--- src/rtl/mem_arb_pkg.sv ---
// Shared types for the IF/MEM unified memory port arbiter.
// Default widths and the streak counter width live here.
package mem_arb_pkg;

  localparam int AW_DEF = 32;
  localparam int DW_DEF = 32;
  localparam int SW     = 8;

  typedef enum logic [1:0] {
    IDLE = 2'd0,
    REQ  = 2'd1,
    RESP = 2'd2
  } arb_state_e;

  typedef enum logic {
    OWN_IF = 1'b0,
    OWN_D  = 1'b1
  } owner_e;

endpackage

--- src/rtl/mem_port_arbiter_sel.sv ---
// arb_priority_sel: data-first owner pick with a streak limit.
// The streak only advances when data wins over a waiting fetch.
module arb_priority_sel
  import mem_arb_pkg::*;
#(
  parameter int MAX_STREAK = 4
) (
  input  logic          if_req,
  input  logic          d_req,
  input  logic [SW-1:0] streak,
  output owner_e        owner,
  output logic [SW-1:0] streak_nxt
);

  localparam logic [SW-1:0] LIM = SW'(MAX_STREAK);
  localparam logic [SW-1:0] ONE = SW'(1);

  logic both;
  logic starve;

  assign both   = if_req && d_req;
  assign starve = streak >= LIM;

  always_comb begin
    owner      = OWN_IF;
    streak_nxt = streak;
    unique case (1'b1)
      both && !starve: begin
        owner      = OWN_D;
        streak_nxt = streak + ONE;
      end
      both && starve: begin
        owner      = OWN_IF;
        streak_nxt = '0;
      end
      d_req && !if_req: begin
        owner      = OWN_D;
        streak_nxt = '0;
      end
      if_req && !d_req: begin
        owner      = OWN_IF;
        streak_nxt = '0;
      end
      default: ;
    endcase
  end

endmodule

--- src/rtl/mem_port_arbiter.sv ---
// IF/MEM arbiter for one single-port memory, one transaction at a time.
// Optional perf counters under ARB_PERF_CNT_EN.
module mem_port_arbiter
  import mem_arb_pkg::*;
#(
  parameter int AW         = AW_DEF,
  parameter int DW         = DW_DEF,
  parameter int MAX_STREAK = 4
) (
  input  logic            clk,
  input  logic            rst,
  input  logic            if_req,
  input  logic [AW-1:0]   if_addr,
  output logic            if_gnt,
  output logic            if_rvalid,
  output logic [DW-1:0]   if_rdata,
  input  logic            d_req,
  input  logic            d_we,
  input  logic [AW-1:0]   d_addr,
  input  logic [DW-1:0]   d_wdata,
  input  logic [DW/8-1:0] d_wstrb,
  output logic            d_gnt,
  output logic            d_rvalid,
  output logic [DW-1:0]   d_rdata,
  output logic            mem_req,
  output logic            mem_we,
  output logic [AW-1:0]   mem_addr,
  output logic [DW-1:0]   mem_wdata,
  output logic [DW/8-1:0] mem_wstrb,
  input  logic            mem_gnt,
  input  logic            mem_rvalid,
  input  logic [DW-1:0]   mem_rdata,
  output logic            busy,
  output logic [31:0]     conflict_cnt
);

  arb_state_e    state;
  owner_e        owner;
  logic [SW-1:0] streak;
  owner_e        sel_owner;
  logic [SW-1:0] sel_streak;
  logic          in_req;
  logic          done;
  logic          own_d;

  arb_priority_sel #(
    .MAX_STREAK(MAX_STREAK)
  ) u_sel (
    .if_req    (if_req),
    .d_req     (d_req),
    .streak    (streak),
    .owner     (sel_owner),
    .streak_nxt(sel_streak)
  );

  always_ff @(posedge clk) begin
    if (rst) begin
      state     <= IDLE;
      owner     <= OWN_IF;
      streak    <= '0;
      mem_we    <= 1'b0;
      mem_addr  <= '0;
      mem_wdata <= '0;
      mem_wstrb <= '0;
    end else begin
      unique case (state)
        IDLE: begin
          if (if_req || d_req) begin
            state  <= REQ;
            owner  <= sel_owner;
            streak <= sel_streak;
            if (sel_owner == OWN_D) begin
              mem_we    <= d_we;
              mem_addr  <= d_addr;
              mem_wdata <= d_wdata;
              mem_wstrb <= d_wstrb;
            end else begin
              mem_we    <= 1'b0;
              mem_addr  <= if_addr;
              mem_wdata <= '0;
              mem_wstrb <= '1;
            end
          end
        end
        REQ:     if (mem_gnt) state <= RESP;
        RESP:    if (mem_rvalid) state <= IDLE;
        default: state <= IDLE;
      endcase
    end
  end

  // Gated by rst so an aborted transaction never signals the requester
  assign in_req    = !rst && (state == REQ);
  assign done      = !rst && (state == RESP) && mem_rvalid;
  assign own_d     = (owner == OWN_D);
  assign mem_req   = in_req;
  assign if_gnt    = in_req && mem_gnt && !own_d;
  assign d_gnt     = in_req && mem_gnt && own_d;
  assign if_rvalid = done && !own_d;
  assign d_rvalid  = done && own_d;
  assign if_rdata  = if_rvalid ? mem_rdata : '0;
  assign d_rdata   = (d_rvalid && !mem_we) ? mem_rdata : '0;
  assign busy      = (state != IDLE);

`ifdef ARB_PERF_CNT_EN
  logic [31:0] conflict_q;
  logic [31:0] fetch_wait_q;

  always_ff @(posedge clk) begin
    if (rst) begin
      conflict_q   <= '0;
      fetch_wait_q <= '0;
    end else begin
      if (if_req && d_req && !if_gnt && !d_gnt)
        conflict_q <= conflict_q + 32'd1;
      if (if_req && !if_gnt)
        fetch_wait_q <= fetch_wait_q + 32'd1;
    end
  end

  assign conflict_cnt = conflict_q;
`else
  assign conflict_cnt = '0;
`endif

  a_if_hold: assert property (@(posedge clk) disable iff (rst)
    (if_req && !if_gnt) |=> (if_req && $stable(if_addr)));

  a_d_hold: assert property (@(posedge clk) disable iff (rst)
    (d_req && !d_gnt) |=> (d_req && $stable(d_we) &&
      $stable(d_addr) && $stable(d_wdata) && $stable(d_wstrb)));

endmodule

--- config.mk ---
export PLATFORM = asap7
export DESIGN_NAME = mem_port_arbiter
export DESIGN_NICKNAME = d
export VERILOG_FILES = /design/src/rtl/mem_arb_pkg.sv /design/src/rtl/mem_port_arbiter_sel.sv /design/src/rtl/mem_port_arbiter.sv
export SDC_FILE = /design/constraint.sdc
export NUM_CORES = 1
export LEC_CHECK = 0
export BUFFER_PORTS_ARGS = -buffer_cell BUFx3_ASAP7_75t_R
export CORE_ASPECT_RATIO = 0.5
export CORE_MARGIN = 2
export CORE_UTILIZATION = 39
export CORNER = BC
export DETAILED_ROUTE_END_ITERATION = 8
export PLACE_DENSITY = 0.84
export REMOVE_ABC_BUFFERS = 1
export SLEW_MARGIN = 20
export SYNTH_ARGS = -nofsm -noshare
export SYNTH_HDL_FRONTEND = slang
export SYNTH_SLANG_ARGS = --single-unit
--- constraint.sdc ---
# times in ps, capacitances in fF
create_clock -name clk -period 150 [get_ports clk]
set_input_delay 15 -clock clk [delete_from_list [all_inputs] [get_ports clk]]
set_output_delay 15 -clock clk [all_outputs]
set_load 2 [all_outputs]
==> flow_metrics.env, run 1 <==
export IMPL_timing_rr_end="streak[1]"
export IMPL_fill_cells=558
export IMPL_io_buffers=277
export IMPL_fin_crit_ps=218
export IMPL_die_area_sq_um=265
export IMPL_ys_ff_latch=75
export IMPL_hold_viol_final=0
export IMPL_clockRootBuffer="BUFx4"
export IMPL_grt_pass1_wl_um=3590
export IMPL_regToRegSetupSlack_ps=-31
export IMPL_synth_area_leaders="DFFHQNx1, AND2x2, OA21x2"
export IMPL_fin_util_pct=69.4
export IMPL_synth_main_ff_cell="DFFHQNx1"
export IMPL_place_ws_ps=-20.5
export IMPL_crit_path_cell_trace="INVx2, AND3x4, AND4x2, BUFx6f, AND2x2, BUFx3"
export IMPL_slowest_delay_ps=42
export IMPL_start_util_pct=40.0
export IMPL_rr_startpoint="state[0]"
export IMPL_routedWlPerCell_um=2.51
export IMPL_seq_area_sq_um=21.9
export IMPL_yosysMostFrequentCell="AND2x2"
export IMPL_worstHoldStart="rst"
export IMPL_cts_tree="done"
export IMPL_final_cells=1001
export IMPL_grt_setup_unrepaired="yes"
export IMPL_pwr_share_comb_pct=36.3
export IMPL_ys_seq_area_share_pct=38.4
export IMPL_place_gp_congestion=0.597
export IMPL_arrival_ps=203
export IMPL_slew_violations=0
export IMPL_synth_top_area_cell="DFFHQNx1"
export IMPL_multi_input_area_sq_um=26.7
export IMPL_min_path_cells=4
export IMPL_crit_path_max_fanout=12
export IMPL_crit_path_start="state[1]"
export IMPL_ioPinCount=310
export IMPL_setup_viol=144
export IMPL_cp_end_kind="primary output"
export IMPL_crit_end="d_rdata[27]"
export IMPL_synth_commonest_cells="AND2x2, INVx1, OA21x2"
export IMPL_ys_types=29
export IMPL_worstSetupStartpointType="register"
export IMPL_power_density_nw_per_um2=23100
export IMPL_row_count=31
export IMPL_synth_top_area_share_pct=38.4
export IMPL_netlist_area_sq_um=57.0
export IMPL_maxSlewHeadroom_pct=73.7
export IMPL_maxCapViolCount=0
export IMPL_layout_drive_gt1_share_pct=71.8
export IMPL_cp_required_ps=135
export IMPL_drtIter0Drc=109
export IMPL_irDropWorstVdd_mv=7.30
export IMPL_grt_usage_pct=10.7
export IMPL_final_nets=1074
export IMPL_p_leak_nw=70.0
export IMPL_hp_class="input pin to register"
export IMPL_violations="negative setup slack"
export IMPL_grt_overflow_total=0
export IMPL_p_sw_w=0.000646
export IMPL_via_per_inst=6.45
export IMPL_power_frac_seq_pct=38.3
export IMPL_tns_ps=-6075
export IMPL_grt_max_degree=72
export IMPL_numCtsBuffers=9
export IMPL_grt_pass1_vias=6284
export IMPL_die_y_um=12.5
export IMPL_period_share_pct=146
export IMPL_p_int_w=0.00164
export IMPL_synth_cells=487
export IMPL_remaining_drc_errors=0
export IMPL_fmax_mhz=4580
export IMPL_switching_share_pct=28.3
export IMPL_clock_power_share_pct=25.4
export IMPL_path_class="register to primary output"
export IMPL_h_tree_depth=3
export IMPL_path_clk_slew_ps=19
export IMPL_wirelength_um=2520
export IMPL_cts_sinks=75
export IMPL_fin_skew_ps=2.93
export IMPL_syn_to_final_growth_pct=73.4
export IMPL_firstDrtPassIters=4
export IMPL_placedCellCount=816
export IMPL_core_area_sq_um=142
export IMPL_n_antenna_cell=0
export IMPL_worstMarginPinSlew_ps=84.1
export IMPL_clk_path_buf_depth=2
export IMPL_synth_area_per_cell_sq_um=0.117
export IMPL_rr_worst_depth=7
export IMPL_via_count=6461
export IMPL_ant_nets=0
export IMPL_synthArstFlopShare_pct=0
export IMPL_outcome="finished with violations"
export IMPL_clk_latency_ps=47
export IMPL_worst_slack_ps=-68.3
export IMPL_yosysWarningCount=1
export IMPL_die_w_um=21.1
export IMPL_cpMaxStageDelayCell="DFFHQNx1"
export IMPL_hpwl_um=1700
[worst min-delay path by stage]
stage	slack, ps	to
2_1_floorplan	10	state[0]
3_3_place_gp	29	mem_wdata[31]
3_5_place_dp	29	mem_wdata[17]
4_1_cts	0.3	mem_wdata[17]
5_1_grt	0.5	mem_wdata[15]
6_report	2	streak[1]
[cell usage in the layout (no fill, tap or decap), types with 2 or more instances in the layout]
master | synthesis | routed
BUFx3 | 5 | 283
BUFx2 | 54 | 148
AND2x2 | 94 | 87
OA21x2 | 77 | 77
INVx1 | 77 | 76
DFFHQNx1 | 75 | 74
BUFx6f | 8 | 39
AO21x1 | 33 | 33
AO32x1 | 33 | 33
TIELOx1 | 1 | 32
BUFx4 | 0 | 11
AND2x4 | 2 | 9
AND3x1 | 7 | 6
BUFx12 | 0 | 3
OR4x1 | 2 | 2
NOR2x1 | 3 | 2
AO21x2 | 1 | 2
AOI21x1 | 2 | 2
NOR2x2 | 1 | 2
[sequential cells by signal (all words and copies together), names as in the netlist]
name	flops
mem_addr	32
mem_wstrb	4
own_d	1
state	2
mem_wdata	32
mem_we	1
streak	3
[stage by stage]
| stage | instance area (sq um) | hold slack, ps | total power [W] |
|---|---|---|---|
| floorplan | 52.7 | 9.73 | 0.00125 |
| global placement | 81.9 | 28.5 | 0.00155 |
| detailed placement | 81.9 | 28.7 | 0.00155 |
| CTS | 96.5 | 0.331 | 0.00224 |
| global route | 98.8 | 0.545 | 0.00233 |
| finish | 98.8 | 2.00 | 0.00228 |
[cell families (layout without fill, tap and decap cells)]
logic type | count (synthesis) | in the layout | synth area share [%]
AOI/OAI and AO/OA | 149 | 150 | 27.0
buffers and inverters | 146 | 566 | 16.0
and+or+nand+nor | 116 | 116 | 18.5
DFF | 75 | 75 | 38.4
other | 1 | 32 | 0.0767
[routing by layer]
layer	vias to the layer above	part of all wire, %	global-route usage, %	wire length (um)
M1	2420	-	-	-
M2	3187	31	18.5	776
M3	617	46	21.7	1160
M4	235	12	5.19	307
M5	2	11	7.11	267
M6	0	0	0	0
M7	-	0	0	0
[power groups by stage]
stage               registers [W]  clock network, W  logic [W]
detailed placement       0.000899                 0   0.000653
global route             0.000876          0.000600   0.000856
finish                   0.000873          0.000581   0.000828
global placement         0.000898                 0   0.000650
floorplan                0.000898                 0   0.000349
CTS                      0.000872          0.000579   0.000790
[critical path, delay by kind of cell, from the launching register on]
family | cells | cell delay [ps]
buffers and inverters | 3 | 42
DFF | 1 | 42
and+or+nand+nor | 3 | 69
[layout make-up]
cell class | instances | area share, %
Tap cell | 62 | 1.83
Tie cell | 32 | 1.42
Multi-Input combinational cell | 266 | 27.0
Inverter | 78 | 3.51
Clock inverter | 2 | 0.177
Timing Repair Buffer | 473 | 42.2
Sequential cell | 75 | 22.1
Clock buffer | 13 | 1.76
[what timing repair did]
action,in CTS,in global routing
gates resized for setup,34,36
endpoints found under the setup margin,113,143
cloned,13,4
setup buffers,3,2
hold buffers,144,4
pin swaps,2,39
endpoints found under the hold margin,74,4
(Power assumes the default switching activity.)
==> inputs of run 2 (changes only) <==
CORE_UTILIZATION = 42   (was 39)
PLACE_DENSITY = 0.85   (was 0.84)
SYNTH_HIERARCHICAL = 1   (was default)
SYNTH_MINIMUM_KEEP_SIZE = 0   (was default)
==> run 2 against run 1 <==
The run still ends with negative setup slack unresolved; combinational power rose by 18%; first-iteration DRC count rose by 6.4%; critical path depth is 3 higher; critical path type is now register to register; design area is 19% higher; largest cell class unchanged.
==> flow_metrics.env, run 2 <==
export IMPL_hp_class="input pin to register"
export IMPL_yosysWarningCount=33
export IMPL_path_clk_slew_ps=22
export IMPL_synth_top_area_share_pct=34.4
export IMPL_yosysMostFrequentCell="INVx1"
export IMPL_final_area_sq_um=117
export IMPL_cts_sinks=80
export IMPL_path_class="register to register"
export IMPL_irDropWorstVdd_mv=10.3
export IMPL_fin_crit_ps=215
export IMPL_wirelength_um=3090
export IMPL_fmax_mhz=4660
export IMPL_numCtsBuffers=9
export IMPL_slew_violations=0
export IMPL_maxSlewHeadroom_pct=67.1
export IMPL_crit_path_cell_trace="INVx1, OR4x1, NOR3x1, AO21x2, BUFx6f, BUFx12f, NAND2x2, OA211x2, AOI211x1"
export IMPL_ioPinCount=310
export IMPL_core_area_sq_um=154
export IMPL_hold_viol_final=0
export IMPL_synth_top_area_cell="DFFHQNx1"
export IMPL_h_tree_depth=3
export IMPL_ant_nets=0
export IMPL_cts_tree="done"
export IMPL_synth_area_per_cell_sq_um=0.113
export IMPL_worstSetupStartpointType="register"
export IMPL_cp_required_ps=186
export IMPL_cp_end_kind="register"
export IMPL_cpMaxStageDelayCell="DFFHQNx1"
export IMPL_grt_pass1_wl_um=4080
export IMPL_fin_util_pct=76.1
export IMPL_power_density_nw_per_um2=22500
export IMPL_die_area_sq_um=286
export IMPL_hpwl_um=1770
export IMPL_firstDrtPassIters=4
export IMPL_maxCapViolCount=0
export IMPL_violations="negative setup slack"
export IMPL_via_per_inst=6.93
export IMPL_synth_main_ff_cell="DFFHQNx1"
export IMPL_clk_latency_ps=49
export IMPL_fin_skew_ps=3.51
export IMPL_wl_m2_um=878
export IMPL_grt_usage_pct=11.3
export IMPL_largestRegisters="mem_addr (32), mem_wdata (32), streak (8)"
export IMPL_via_count=7653
export IMPL_ys_types=22
export IMPL_min_path_cells=4
export IMPL_remaining_drc_errors=0
export IMPL_worstMarginPinSlew_ps=105
export IMPL_tns_ps=-8037
export IMPL_grt_overflow_total=0
export IMPL_dr_wl_m4_um=362
export IMPL_final_common_cell="BUFx3"
export IMPL_synthArstFlopShare_pct=0
export IMPL_crit_path_max_fanout=5
export IMPL_n_antenna_cell=0
export IMPL_start_util_pct=44.0
export IMPL_clk_path_buf_depth=2
export IMPL_grt_setup_unrepaired="yes"
export IMPL_setup_viol=148
export IMPL_die_y_um=13.0
export IMPL_ys_ff_latch=80
export IMPL_synth_cells=599
export IMPL_place_area_sq_um=92.8
export IMPL_arrival_ps=251
export IMPL_layout_drive_gt1_share_pct=64.8
export IMPL_io_buffers=277
export IMPL_worst_slack_ps=-64.7
export IMPL_slowest_delay_ps=41
export IMPL_synth_commonest_cells="INVx1, DFFHQNx1, AND2x2"
export IMPL_routedWlPerCell_um=2.80
export IMPL_ys_seq_area_share_pct=34.4
export IMPL_netlist_area_sq_um=67.9
export IMPL_clockRootBuffer="BUFx4"
export IMPL_outcome="finished with violations"
export IMPL_die_w_um=22.0
export IMPL_grt_pass1_vias=7243
export IMPL_final_cell_mix="BUFx3, INVx1, BUFx2"
export IMPL_place_gp_congestion=0.574
export IMPL_p_leak_nw=85.0
export IMPL_drtIter0Drc=116
export IMPL_dr_wl_m3_um=1500
export IMPL_synth_area_leaders="DFFHQNx1, AOI211x1, AND2x2"
export IMPL_period_share_pct=143
export IMPL_whs_ps=1.07
export IMPL_rr_worst_depth=9
export IMPL_final_nets=1174
export IMPL_grt_max_degree=37
export IMPL_highest_layer="M5"
export IMPL_power_w=0.00264
export IMPL_syn_to_final_growth_pct=73.0
export IMPL_row_count=32
-- run 2: changes by cell type after synthesis, moves of 6 or more --
cell / delta
AO21x1: -31
OA21x2: -43
AO32x1: -32
NOR2x1: +33
AOI211x1: +36
NAND2x1: +37
BUFx2: +6
INVx1: +46
OR2x2: +10
OA211x2: +41
AND2x2: -25
BUFx3: +7
AND3x1: +33
-- run 2: report_power, final --
group	internal [W]	total [W]	switching [W]
registers	0.000904	0.000956	0.0000515
logic	0.000526	0.000978	0.000452
clock network	0.000382	0.000707	0.000325
total	0.00181	0.00264	0.000828
-- run 2: final timing paths --
path                start             to  slack, ps
max             streak[2]   mem_addr[20]        -65
min           d_wdata[10]  mem_wdata[10]          1
max reg2reg     streak[2]   mem_addr[20]        -65
min reg2reg  mem_wstrb[3]   mem_wstrb[3]         41
-- run 2: metal layers --
layer	track usage, %	up-vias
M1	-	2703
M2	19.6	3879
M3	24.8	791
M4	4.25	280
M5	6.67	0
M6	0	0
M7	0	-
-- run 2: critical path, delay by kind of cell, from the launching register on --
family,cells,cell delay [ps]
buf+inv,3,47
compound gates,3,60
simple gates,3,51
flops,1,41
-- run 2: timing repair --
item,CTS,global route
endpoints found under the hold margin,71,4
hold buffers,110,4
resized for setup,111,115
gates cloned,17,3
setup endpoints to repair,148,148
setup buffers,19,11
pin swaps,49,62
-- run 2: kinds of logic (layout without fill, tap and decap cells) --
family                 count (synthesis)  after routing  synth area share [%]
AND/OR/NAND/NOR                      203            203                  26.5
other                                  1             32                0.0644
AO/OA/AOI/OAI                        116            117                  22.3
flip-flops                            80             80                  34.4
buffers and inverters                199            608                  16.8
-- run 2: cell type report --
cell class / instances / area (sq um)
Sequential cell: 80 / 23.3
Timing Repair Buffer: 469 / 45.0
Clock inverter: 3 / 0.496
Inverter: 123 / 5.45
Tie cell: 32 / 1.40
Clock buffer: 13 / 2.06
Multi-Input combinational cell: 320 / 37.9
Tap cell: 64 / 1.87
Fill cell: 518 / 37.0
-- run 2: through the flow --
| stage | setup slack (ps) | cells |
|---|---|---|
| after floorplan | -231 | 554 |
| after global placement | -46.4 | 929 |
| after detailed placement | -49.5 | 929 |
| after CTS | -57.8 | 1091 |
| after global routing | -69.0 | 1104 |
| final | -64.7 | 1104 |
==> inputs of run 3 (changes only) <==
ABC_AREA = 1   (was default)
CORE_UTILIZATION = 43   (was 42)
PLACE_DENSITY = 0.84   (was 0.85)
==> run 3 against run 2 <==
The run still ends with negative setup slack unresolved; sequential power is 2.5% lower; routed wire length shrank 5.8%; final cell count is 16% higher; core utilization fell by 2.6 points; largest power group unchanged.
==> flow_metrics.env, run 3 <==
export IMPL_outcome="finished with violations"
export IMPL_violations="negative setup slack"
export IMPL_worstSetupStartpointType="register"
export IMPL_via_per_inst=6.23
export IMPL_fin_crit_ps=210
export IMPL_largestRegisters="mem_addr (32), mem_wdata (32), streak (8)"
export IMPL_clockRootBuffer="BUFx4"
export IMPL_clk_path_buf_depth=2
export IMPL_ys_seq_area_share_pct=28.7
export IMPL_io_buffers=277
export IMPL_synth_area_leaders="DFFHQNx1, OAI21x1, NOR2x1"
export IMPL_wirelength_um=2910
export IMPL_setup_viol=150
export IMPL_numCtsBuffers=9
export IMPL_clk_latency_ps=47
export IMPL_slowest_delay_ps=41
export IMPL_crit_path_max_fanout=14
export IMPL_grt_usage_pct=10.4
export IMPL_fin_skew_ps=2.79
export IMPL_die_area_sq_um=321
export IMPL_worst_slack_ps=-60.1
export IMPL_h_tree_depth=3
export IMPL_cp_required_ps=135
export IMPL_p_leak_nw=93.6
export IMPL_start_util_pct=44.5
export IMPL_synth_top_area_cell="DFFHQNx1"
export IMPL_irDropWorstVdd_mv=10.3
export IMPL_die_y_um=13.7
export IMPL_n_antenna_cell=0
export IMPL_fmax_mhz=4760
export IMPL_cpMaxStageDelayCell="DFFHQNx1"
export IMPL_crit_path_cell_trace="INVx1, NOR2x1, NAND3x1, BUFx6f, NOR3x1, BUFx3"
export IMPL_maxSlewHeadroom_pct=71.8
export IMPL_firstDrtPassIters=4
export IMPL_fin_util_pct=73.4
export IMPL_worstMarginPinSlew_ps=90.1
export IMPL_cp_end_kind="primary output"
export IMPL_hold_viol_final=0
export IMPL_synthArstFlopShare_pct=0
export IMPL_cts_sinks=80
export IMPL_core_area_sq_um=183
export IMPL_netlist_area_sq_um=81.2
export IMPL_synth_main_ff_cell="DFFHQNx1"
export IMPL_power_density_nw_per_um2=22700
export IMPL_grt_pass1_vias=7844
export IMPL_final_cell_mix="BUFx3, INVx1, BUFx2"
export IMPL_placedCellCount=1088
export IMPL_ys_ff_latch=80
export IMPL_syn_to_final_growth_pct=65.2
export IMPL_final_cells=1280
export IMPL_ys_types=19
export IMPL_ant_nets=0
export IMPL_layout_drive_gt1_share_pct=55.1
export IMPL_path_clk_slew_ps=21
export IMPL_yosysMostFrequentCell="INVx1"
export IMPL_cp_top_family="buffers and inverters"
export IMPL_synth_top_area_share_pct=28.7
export IMPL_routedWlPerCell_um=2.27
export IMPL_ioPinCount=310
export IMPL_grt_max_degree=40
export IMPL_cts_tree="done"
export IMPL_die_w_um=23.4
export IMPL_synth_cells=746
export IMPL_path_class="register to primary output"
export IMPL_synth_area_per_cell_sq_um=0.109
export IMPL_place_gp_congestion=0.544
export IMPL_slew_violations=0
export IMPL_hp_class="input pin to register"
export IMPL_final_nets=1344
export IMPL_whs_ps=0.327
export IMPL_maxCapViolCount=0
export IMPL_grt_overflow_total=0
export IMPL_hpwl_um=1920
export IMPL_via_count=7970
export IMPL_row_count=35
export IMPL_synth_commonest_cells="INVx1, OAI21x1, NOR2x1"
export IMPL_drtIter0Drc=117
export IMPL_period_share_pct=140
export IMPL_fill_cells=746
export IMPL_final_common_cell="BUFx3"
export IMPL_yosysWarningCount=33
export IMPL_arrival_ps=195
export IMPL_crit_buf_inv=3
export IMPL_remaining_drc_errors=0
export IMPL_grt_pass1_wl_um=4290
export IMPL_place_ws_ps=-56.9
export IMPL_grt_setup_unrepaired="yes"
run 3: cell count changes in the layout (fill, tap and decap cells not counted), moves of 42 or more:
cell	change
OA211x2	-42
OAI21x1	+118
BUFx3	+52
NAND2x2	+42
NOR2x1	+52
BUFx6f	-51
run 3: tightest hold or removal path: cells and delay by family:
family	cells	cell delay, ps
and+or+nand+nor	2	19
buffers and inverters	2	22
AOI/OAI and AO/OA	1	6
run 3: per-stage QoR:
step	cell area, sq um	power [W]	TNS (ps)
finish	134	0.00304	-6644
floorplan	76.5	0.00166	-30850
global placement	108	0.00192	-3395
global route	134	0.00312	-7662
CTS	131	0.00297	-6106
detailed placement	108	0.00193	-3719
run 3: cell type report:
class | count | area, sq um | area share, %
multi-input cells | 432 | 50.6 | 37.7
inverters | 152 | 6.87 | 5.12
tie cells | 32 | 1.40 | 1.04
repair buffers | 498 | 47.1 | 35.1
well taps | 70 | 2.04 | 1.52
flip-flops and latches | 80 | 23.3 | 17.4
clock buffers | 14 | 2.38 | 1.77
clock inverters | 2 | 0.423 | 0.315
run 3: power by group:
group / internal, W / total [W] / switching [W]
combinational: 0.000653 / 0.00135 / 0.000701
clock: 0.000437 / 0.000755 / 0.000317
sequential: 0.000909 / 0.000932 / 0.0000232
total: 0.00200 / 0.00304 / 0.00104
run 3: path summary, 6_finish.rpt:
kind            startpoint             to  slack, ps  cells after the start
max               state[0]    d_rdata[11]        -60                      6
max reg2reg      streak[2]    mem_addr[2]        -47                     11
min reg2reg  mem_wdata[11]  mem_wdata[11]         44                      3
min             d_wdata[0]   mem_wdata[0]        0.3                      5
run 3: logic make-up after synthesis:
logic type,synth area share [%]
buffers and inverters,15.6
other,0.0539
XOR/XNOR,0.197
flip-flops,28.7
AND/OR/NAND/NOR,32.9
AO/OA/AOI/OAI,22.5
run 3: repair_timing:
action / CTS / global route
setup buffers: 21 / 7
cloned: 20 / 2
gates resized for setup: 157 / 43
endpoints found under the hold margin: 71 / 4
pin swaps: 116 / 64
hold buffers: 125 / 4
setup endpoints to repair: 149 / 150
run 3: per-layer routing:
layer	routed length, um	GRT usage, %	vias up
M4	284	4.00	228
M7	0	0	-
M3	1480	22.9	563
M1	-	-	3088
M5	254	5.67	2
M6	0	0	0
M2	889	18.1	4089
